$ cat src/rtl/bus_cycle_ctrl.sv
// Bus cycle controller: runs T1..T4 memory cycles (with TW wait states) for
// either EU data accesses or instruction prefetch into a small byte queue.
module bus_cycle_ctrl #(
    parameter int QUEUE_BYTES = 4
) (
    input  logic        clk,
    input  logic        reset,
    input  logic [19:0] Direction,
    input  logic        req,
    input  logic        req_wr,
    input  logic [7:0]  wr_data,
    input  logic        Ready,
    input  logic [7:0]  Bus_In,
    input  logic        q_pop,
    input  logic        flush,
    output logic [19:0] Addr_Out,
    output logic        ALE,
    output logic        RD_n,
    output logic        WR_n,
    output logic [7:0]  Bus_Out,
    output logic        Bus_OE,
    output logic        Q_EN,
    output logic [7:0]  Q_Data,
    output logic        IP_INC,
    output logic        ack,
    output logic [7:0]  rd_data,
    output logic [2:0]  q_count,
    output logic        busy
);

    typedef enum logic [2:0] {IDLE, T1, T2, T3, TW, T4} state_t;

    localparam logic [2:0] QMAX = 3'(QUEUE_BYTES);

    state_t     state;
    state_t     next_state;
    logic       start_eu;
    logic       is_eu;
    logic       is_wr;
    logic       flush_flag;
    logic [7:0] wr_latch;
    logic [2:0] next_count;
    logic       strobe_next;
    logic       write_next;
    logic       push_next;
    logic       eu_done_next;

    // Queue occupancy after this cycle's push/pop/flush; flush wins, a
    // simultaneous push and pop cancel, and pops on an empty queue are ignored.
    always_comb begin
        next_count = q_count;
        if (flush) begin
            next_count = 3'd0;
        end else if (Q_EN && !q_pop) begin
            if (q_count < QMAX) begin
                next_count = q_count + 3'd1;
            end
        end else if (!Q_EN && q_pop && (q_count != 3'd0)) begin
            next_count = q_count - 3'd1;
        end
    end

    // Next bus state; a new cycle may only be launched from IDLE or T4, with
    // EU requests taking priority over prefetch.
    always_comb begin
        next_state = state;
        start_eu   = 1'b0;
        case (state)
            IDLE, T4: begin
                if (req) begin
                    next_state = T1;
                    start_eu   = 1'b1;
                end else if ((next_count < QMAX) && !flush) begin
                    next_state = T1;
                end else begin
                    next_state = IDLE;
                end
            end
            T1:      next_state = T2;
            T2:      next_state = T3;
            T3, TW:  next_state = Ready ? T4 : TW;
            default: next_state = IDLE;
        endcase
    end

    // Output values for the state being entered, so every output is registered.
    always_comb begin
        strobe_next  = (next_state == T2) || (next_state == T3) || (next_state == TW);
        write_next   = strobe_next && is_wr;
        push_next    = (next_state == T4) && !is_eu && !flush_flag && !flush;
        eu_done_next = (next_state == T4) && is_eu;
    end

    // State register plus all registered outputs and per-cycle latches.
    always_ff @(posedge clk) begin
        if (reset) begin
            state      <= IDLE;
            is_eu      <= 1'b0;
            is_wr      <= 1'b0;
            flush_flag <= 1'b0;
            wr_latch   <= 8'h00;
            Addr_Out   <= 20'h00000;
            ALE        <= 1'b0;
            RD_n       <= 1'b1;
            WR_n       <= 1'b1;
            Bus_Out    <= 8'h00;
            Bus_OE     <= 1'b0;
            Q_EN       <= 1'b0;
            Q_Data     <= 8'h00;
            IP_INC     <= 1'b0;
            ack        <= 1'b0;
            rd_data    <= 8'h00;
            q_count    <= 3'd0;
            busy       <= 1'b0;
        end else begin
            state   <= next_state;
            q_count <= next_count;
            if (next_state == T1) begin
                Addr_Out <= Direction;
                is_eu    <= start_eu;
                is_wr    <= start_eu && req_wr;
                wr_latch <= wr_data;
            end
            if (state == T4) begin
                flush_flag <= 1'b0;
            end else if (flush && !is_eu && (state != IDLE)) begin
                flush_flag <= 1'b1;
            end
            ALE     <= (next_state == T1);
            RD_n    <= !(strobe_next && !is_wr);
            WR_n    <= !write_next;
            Bus_OE  <= write_next;
            Bus_Out <= write_next ? wr_latch : 8'h00;
            Q_EN    <= push_next;
            IP_INC  <= push_next;
            if (push_next) begin
                Q_Data <= Bus_In;
            end
            ack <= eu_done_next;
            if (eu_done_next && !is_wr) begin
                rd_data <= Bus_In;
            end
            busy <= (next_state != IDLE);
        end
    end

endmodule
$ cat config.mk
export PLATFORM = ihp-sg13g2
export DESIGN_NAME = bus_cycle_ctrl
export DESIGN_NICKNAME = d
export VERILOG_FILES = /design/src/rtl/bus_cycle_ctrl.sv
export SDC_FILE = /design/constraint.sdc
export NUM_CORES = 1
export LEC_CHECK = 0
export ABC_AREA = 1
export BUFFER_PORTS_ARGS = -buffer_cell sg13g2_buf_2
export CAP_MARGIN = 20
export CORE_ASPECT_RATIO = 1.25
export CORE_MARGIN = 20
export CORE_UTILIZATION = 47
export DETAILED_ROUTE_END_ITERATION = 7
export PLACE_DENSITY_LB_ADDON = 0.2
export SETUP_SLACK_MARGIN = 0.4
export SLEW_MARGIN = 20
export SYNTH_ARGS = -nofsm -noshare
export SYNTH_HDL_FRONTEND = slang
export SYNTH_SLANG_ARGS = --single-unit
$ cat constraint.sdc
create_clock -name clk -period 0.9 [get_ports clk]
set_input_delay 0.18 -clock clk [delete_from_list [all_inputs] [get_ports clk]]
set_output_delay 0.18 -clock clk [all_outputs]
set_load 0.02 [all_outputs]
==> impl_metrics.env, run 1 <==
export IMPL_status="finished with violations"
export IMPL_violations="max-fanout violations, negative setup slack"
export IMPL_power_static_leakage_uw=0.217
export IMPL_insertedDiodeCount=0
export IMPL_grt_use_metal3=0.113
export IMPL_antenna_found_initial=0
export IMPL_floorplan_die_width_um=139
export IMPL_final_min_clock_period_ns=1.15
export IMPL_dp_cells=570
export IMPL_layout_worst_path_cycle_share=1.28
export IMPL_nets=686
export IMPL_rows=31
export IMPL_worst_setup_hold_path_clk_slew_ns=0.03
export IMPL_h_tree_levels=4
export IMPL_transition_at_the_pin_with_the_smallest_max_transition_slack_ns=0.190
export IMPL_critical_path_arrival_ns=1.36
export IMPL_mappedNetlistArea_um2=5720
export IMPL_area_growth_pct=74.5
export IMPL_number_of_buffers_added_by_the_clock_tree_synthesis_step=17
export IMPL_avgViaCountPerCell=4.97
export IMPL_finalWorstSetupSlack_ns=-0.252
export IMPL_timing_critical_path_to_type="flop"
export IMPL_drv_cap=0
export IMPL_grt_start_max_net_pins=17
export IMPL_drt_wirelength_per_cell_um=23.7
export IMPL_maxClockFrequency_mhz=868
export IMPL_power_per_cell_area_nw_per_um2=920
export IMPL_finalSetupViolations=69
export IMPL_synthesis_instances=364
export IMPL_antenna_left=0
export IMPL_critPathKind="reg -> reg"
export IMPL_critPathRequiredTime_ns=1.11
export IMPL_taps=0
export IMPL_drcViolationCount=0
export IMPL_clock_path_buffers=2
export IMPL_startpoint_type="flop"
export IMPL_global_route_wire_length_before_repair_um=21500
export IMPL_power_ir_vdd_worst_v=0.0104
export IMPL_footprint_of_the_multi_input_gates_um2=2220
export IMPL_area_sequential_um2=3420
export IMPL_worst_skew_pair_late_latency_ns=0.33
export IMPL_mostFrequentLayoutCells="88 x sg13g2_buf_8, 68 x sg13g2_tiehi, 65 x sg13g2_buf_2"
export IMPL_detailroute_via_count=3260
export IMPL_detail_route_wirelength_um=15500
export IMPL_numClockSinks=68
export IMPL_initial_core_utilization=0.496
export IMPL_grt_use_metal2=0.245
export IMPL_routabilityCongestion=0.531
export IMPL_dieHeight_um=163
export IMPL_congestion_overflow_gr=0
export IMPL_drv_fanout=1
export IMPL_fin_util=0.865
export IMPL_dr_pass1_iters=4
export IMPL_critical_path_peak_fanout=3
export IMPL_yosysSeqAreaShare=0.583
export IMPL_floorplan_die_area_um2=22600
export IMPL_cts_root_buf="sg13g2_buf_4"
export IMPL_clock_tree_from_tritoncts="built"
export IMPL_ys_warn_count=1
export IMPL_worst_clock_skew_ns=0.00574
export IMPL_filler_cell_count=358
export IMPL_drv_slew=0
export IMPL_fp_coreArea_um2=11500
export IMPL_busiest_layer="Metal2"
export IMPL_dr_first_iter_drc_count=178
export IMPL_port_buffer_count=97
export IMPL_grtUsageTotal=0.0864
export IMPL_grt_setup_unrepaired="true"
export IMPL_most_frequent_standard_cell_in_the_layout_excluding_fill_and_tap_cells="sg13g2_buf_8"
export IMPL_grt_use_metal4=0.00669
export IMPL_hold_path_class="in -> reg"
export IMPL_stdcell_count=656
export IMPL_detailedPlacementHpwl_um=9360
export IMPL_number_of_register_bits_inferred_by_synthesis=68
export IMPL_ys_types=21
export IMPL_final_hold_violation_count=0
export IMPL_synthesis_area_per_instance_um2=15.7
export IMPL_final_layout_size_suffix_gt1_frac=0.491
export IMPL_slew_limit_headroom=0.924
export IMPL_grt_pass1_vias=3184
export IMPL_num_ports=98
-- synth_stat cells (all sizes together) --
| cell type | instances | share of area |
|---|---|---|
| nor2 | 86 | 0.12 |
| dfrbpq | 68 | 0.58 |
| inv | 53 | 0.052 |
| nand2 | 47 | 0.069 |
| nand3 | 32 | 0.051 |
| nor3 | 22 | 0.035 |
| buf | 20 | 0.036 |
| a21oi | 17 | 0.028 |
| o21ai | 9 | 0.014 |
| nor2b | 5 | 0.0079 |
| nand2b | 2 | 0.0032 |
| nand4 | 2 | 0.0038 |
| tiehi | 1 | 0.0013 |
-- flip-flops by register name, summed over array words and instances, names as in the netlist, 3 cells and up --
register,cells
wr_latch,8
state,3
q_count,3
Q_Data,8
Bus_Out,8
rd_data,8
Addr_Out,20
-- where the power goes --
| part | internal, µW | switching [µW] |
|---|---|---|
| Combinational | 1130 | 1030 |
| Clock | 1420 | 907 |
| Sequential | 4550 | 143 |
| Total | 7100 | 2080 |
-- area by class of cell --
class / instances / share of cell area
inverter: 53 / 0.0316
clock buffer: 20 / 0.0415
clock inverter: 12 / 0.00655
timing repair buffer: 213 / 0.305
multi-input combinational: 222 / 0.222
tie: 68 / 0.0495
sequential: 68 / 0.343
-- cell families after synthesis --
family	synth area share
buffers and inverters	0.0883
AND/OR/NAND/NOR	0.285
flip-flops	0.583
AO/OA/AOI/OAI	0.0422
other	0.00127
-- metrics by stage --
step / power [µW] / cell area [µm²] / hold slack (ns) / setup TNS [ns] / worst slack [ns]
floorplan: 5600 / 6480 / 0.267 / -0.547 / -0.0390
global placement: 6080 / 7690 / 0.278 / -6.03 / -0.148
detailed placement: 6120 / 7690 / 0.282 / -7.82 / -0.169
CTS: 8920 / 9530 / 0.00943 / -6.49 / -0.140
global route: 9530 / 9980 / 0.00919 / -14.37 / -0.316
finish: 9180 / 9980 / 0.0318 / -10.42 / -0.252
-- layer usage --
layer,wire length (µm),up-vias
Metal5,0,-
Metal3,5340,91
Metal4,713,0
Metal2,9470,1483
Metal1,-,1686
-- final timing paths --
| check | start | to | slack (ns) | depth (start not counted) |
|---|---|---|---|---|
| setup reg to reg | state[1] | state[2] | -0.25 | 11 |
| hold reg to reg | wr_latch[2] | Bus_Out[2] | 0.29 | 2 |
| hold / removal | Direction[16] | Addr_Out[16] | 0.03 | 3 |
| setup / recovery | state[1] | state[2] | -0.25 | 11 |
-- timing repair --
item	CTS	global route
hold endpoints to repair	0	3
pin swaps	10	10
setup buffers	36	15
resized for setup	135	51
setup endpoints to repair	123	123
hold buffers	0	3
-- worst max-delay path, stage by stage, from the launching register on --
cell	delay (ns)
sg13g2_dfrbpq_2	0.21
sg13g2_buf_2	0.08
sg13g2_nand3_1	0.10
sg13g2_buf_1	0.10
sg13g2_buf_1	0.07
sg13g2_buf_1	0.06
sg13g2_buf_1	0.07
sg13g2_buf_1	0.07
sg13g2_buf_1	0.06
sg13g2_buf_1	0.06
sg13g2_buf_1	0.07
sg13g2_a21oi_1	0.06
Power figures use the tool's default switching activity.
==> run 2, diff against run 1 <==
--- a/config.mk
+++ b/config.mk
@@ -10,7 +10,7 @@
 export CAP_MARGIN = 20
 export CORE_ASPECT_RATIO = 1.25
 export CORE_MARGIN = 20
-export CORE_UTILIZATION = 47
+export CORE_UTILIZATION = 50
 export DETAILED_ROUTE_END_ITERATION = 7
 export PLACE_DENSITY_LB_ADDON = 0.2
 export SETUP_SLACK_MARGIN = 0.4
==> constraint.sdc (replaced) <==
create_clock -name clk -period 1.2 [get_ports clk]
set_input_delay 0.24 -clock clk [delete_from_list [all_inputs] [get_ports clk]]
set_output_delay 0.24 -clock clk [all_outputs]
set_load 0.02 [all_outputs]
==> run 2 against run 1 <==
Against the previous run: the flow still finishes with violations (max-fanout violations, negative setup slack); global-route usage rose by 0.54 points; power is 23% lower; combinational power is 16% lower; critical endpoint is now Addr_Out[1]; largest cell class unchanged; highest routed layer is now Metal5.
==> impl_metrics.env, run 2 (same netlist as run 1, synthesis figures left out) <==
export IMPL_drcViolationCount=0
export IMPL_preCtsSetupSlack_ns=0.0246
export IMPL_finalWorstSetupSlack_ns=-0.0814
export IMPL_fp_coreArea_um2=10800
export IMPL_port_buffer_count=97
export IMPL_maxClockFrequency_mhz=780
export IMPL_grt_start_max_net_pins=17
export IMPL_cts_hold_repair_buffers=0
export IMPL_worst_setup_hold_path_clk_slew_ns=0.04
export IMPL_finalSetupViolations=31
export IMPL_critPathKind="reg -> reg"
export IMPL_detailroute_via_count=3647
export IMPL_numClockSinks=68
export IMPL_avgViaCountPerCell=5.69
export IMPL_critPathRequiredTime_ns=1.42
export IMPL_antenna_found_initial=0
export IMPL_taps=0
export IMPL_mostFrequentLayoutCells="89 x sg13g2_buf_8, 68 x sg13g2_tiehi, 63 x sg13g2_buf_1"
export IMPL_clock_path_buffers=2
export IMPL_slew_limit_headroom=0.907
export IMPL_dp_cells=540
export IMPL_startpoint_type="flop"
export IMPL_power_per_cell_area_nw_per_um2=709
export IMPL_dieHeight_um=160
export IMPL_antenna_left=0
export IMPL_critical_path_arrival_ns=1.50
export IMPL_drv_slew=0
export IMPL_floorplan_die_area_um2=21600
export IMPL_drt_wirelength_per_cell_um=29.4
export IMPL_crit_start="state[1]"
export IMPL_final_layout_size_suffix_gt1_frac=0.510
export IMPL_filler_cell_count=243
export IMPL_violations="max-fanout violations, negative setup slack"
export IMPL_num_ports=98
export IMPL_final_min_clock_period_ns=1.28
export IMPL_critical_path_peak_fanout=8
export IMPL_dr_first_iter_drc_count=402
export IMPL_layout_worst_path_cycle_share=1.07
export IMPL_grt_pass1_vias=3054
export IMPL_h_tree_levels=4
export IMPL_area_growth_pct=74.9
export IMPL_routabilityCongestion=0.549
export IMPL_insertedDiodeCount=0
export IMPL_detailedPlacementHpwl_um=8950
export IMPL_power_ir_vdd_worst_v=0.00476
export IMPL_stdcell_count=641
export IMPL_worst_clock_skew_ns=0.00496
export IMPL_holdCritStartpoint="Direction[8]"
export IMPL_nets=674
export IMPL_clock_tree_from_tritoncts="built"
export IMPL_congestion_overflow_gr=0
export IMPL_status="finished with violations"
export IMPL_largest_reg_flops=20
export IMPL_initial_core_utilization=0.530
export IMPL_rows=30
export IMPL_drv_cap=0
export IMPL_grtUsageTotal=0.0917
export IMPL_final_hold_violation_count=0
export IMPL_power_static_leakage_uw=0.181
export IMPL_reg2reg_slack_ns=-0.08
export IMPL_number_of_buffers_added_by_the_clock_tree_synthesis_step=17
export IMPL_most_frequent_standard_cell_in_the_layout_excluding_fill_and_tap_cells="sg13g2_buf_8"
export IMPL_timing_critical_path_to_type="flop"
export IMPL_drv_fanout=1
export IMPL_regMostFlops="Addr_Out"
export IMPL_detail_route_wirelength_um=18900
export IMPL_floorplan_die_width_um=136
export IMPL_transition_at_the_pin_with_the_smallest_max_transition_slack_ns=0.233
export IMPL_grt_setup_unrepaired="true"
export IMPL_hold_path_class="in -> reg"
export IMPL_global_route_wire_length_before_repair_um=21300
export IMPL_worstReg2RegStart="state[1]"
export IMPL_dr_pass1_iters=5
export IMPL_worst_skew_pair_late_latency_ns=0.34
export IMPL_cts_root_buf="sg13g2_buf_4"
## run 2: critical path: stages, from the launching register on
cell and delay [ns]:
sg13g2_dfrbpq_2 0.20, sg13g2_inv_2 0.04, sg13g2_nand3_1 0.14, sg13g2_buf_2 0.12, sg13g2_a21oi_2 0.06, sg13g2_nand2_2 0.10, sg13g2_buf_8 0.10, sg13g2_nand2_2 0.05
sg13g2_inv_4 0.08, sg13g2_buf_8 0.11, sg13g2_nor2_1 0.10, sg13g2_nor2_1 0.06
## run 2: layout make-up
type / count / area, µm² / area share
clock buffer: 17 / 392 / 0.0392
clock inverter: 12 / 65.3 / 0.00653
inverter: 53 / 319 / 0.0319
multi-input combinational: 222 / 2280 / 0.228
sequential: 68 / 3420 / 0.342
tie: 68 / 494 / 0.0494
timing repair buffer: 201 / 3020 / 0.303
## run 2: final timing paths
path / to / depth (start not counted)
hold / removal: Addr_Out[8] / 3
setup / recovery: Addr_Out[1] / 11
setup reg to reg: Addr_Out[1] / 11
hold reg to reg: Bus_Out[5] / 2
## run 2: timing repair
item | 4_1_cts | 5_1_grt
resized for setup | 154 | 79
setup buffers | 43 | 29
endpoints found under the setup margin | 116 | 121
pin swaps | 14 | 14
## run 2: metal layers
metal	GRT usage	routed length, µm
Metal4	0.00443	2040
Metal3	0.116	6060
Metal2	0.261	10700
Metal5	0	71
## run 2: stage by stage
stage	cell area (µm²)	setup TNS, ns	util	hold WS, ns	power (µW)
3_3_place_gp	7290	0	0.676	0.269	4430
6_report	10000	-0.871	0.928	0.0795	7090
4_1_cts	9190	0	0.853	0.0724	6600
5_1_grt	10000	-2.81	0.928	0.0651	7320
2_1_floorplan	6400	0	-	0.259	4190
3_5_place_dp	7290	0	0.676	0.274	4460
## run 2: power breakdown
part | total (µW) | internal, µW | switching [µW]
Combinational | 1810 | 914 | 891
Sequential | 3540 | 3410 | 124
Clock | 1740 | 1030 | 708
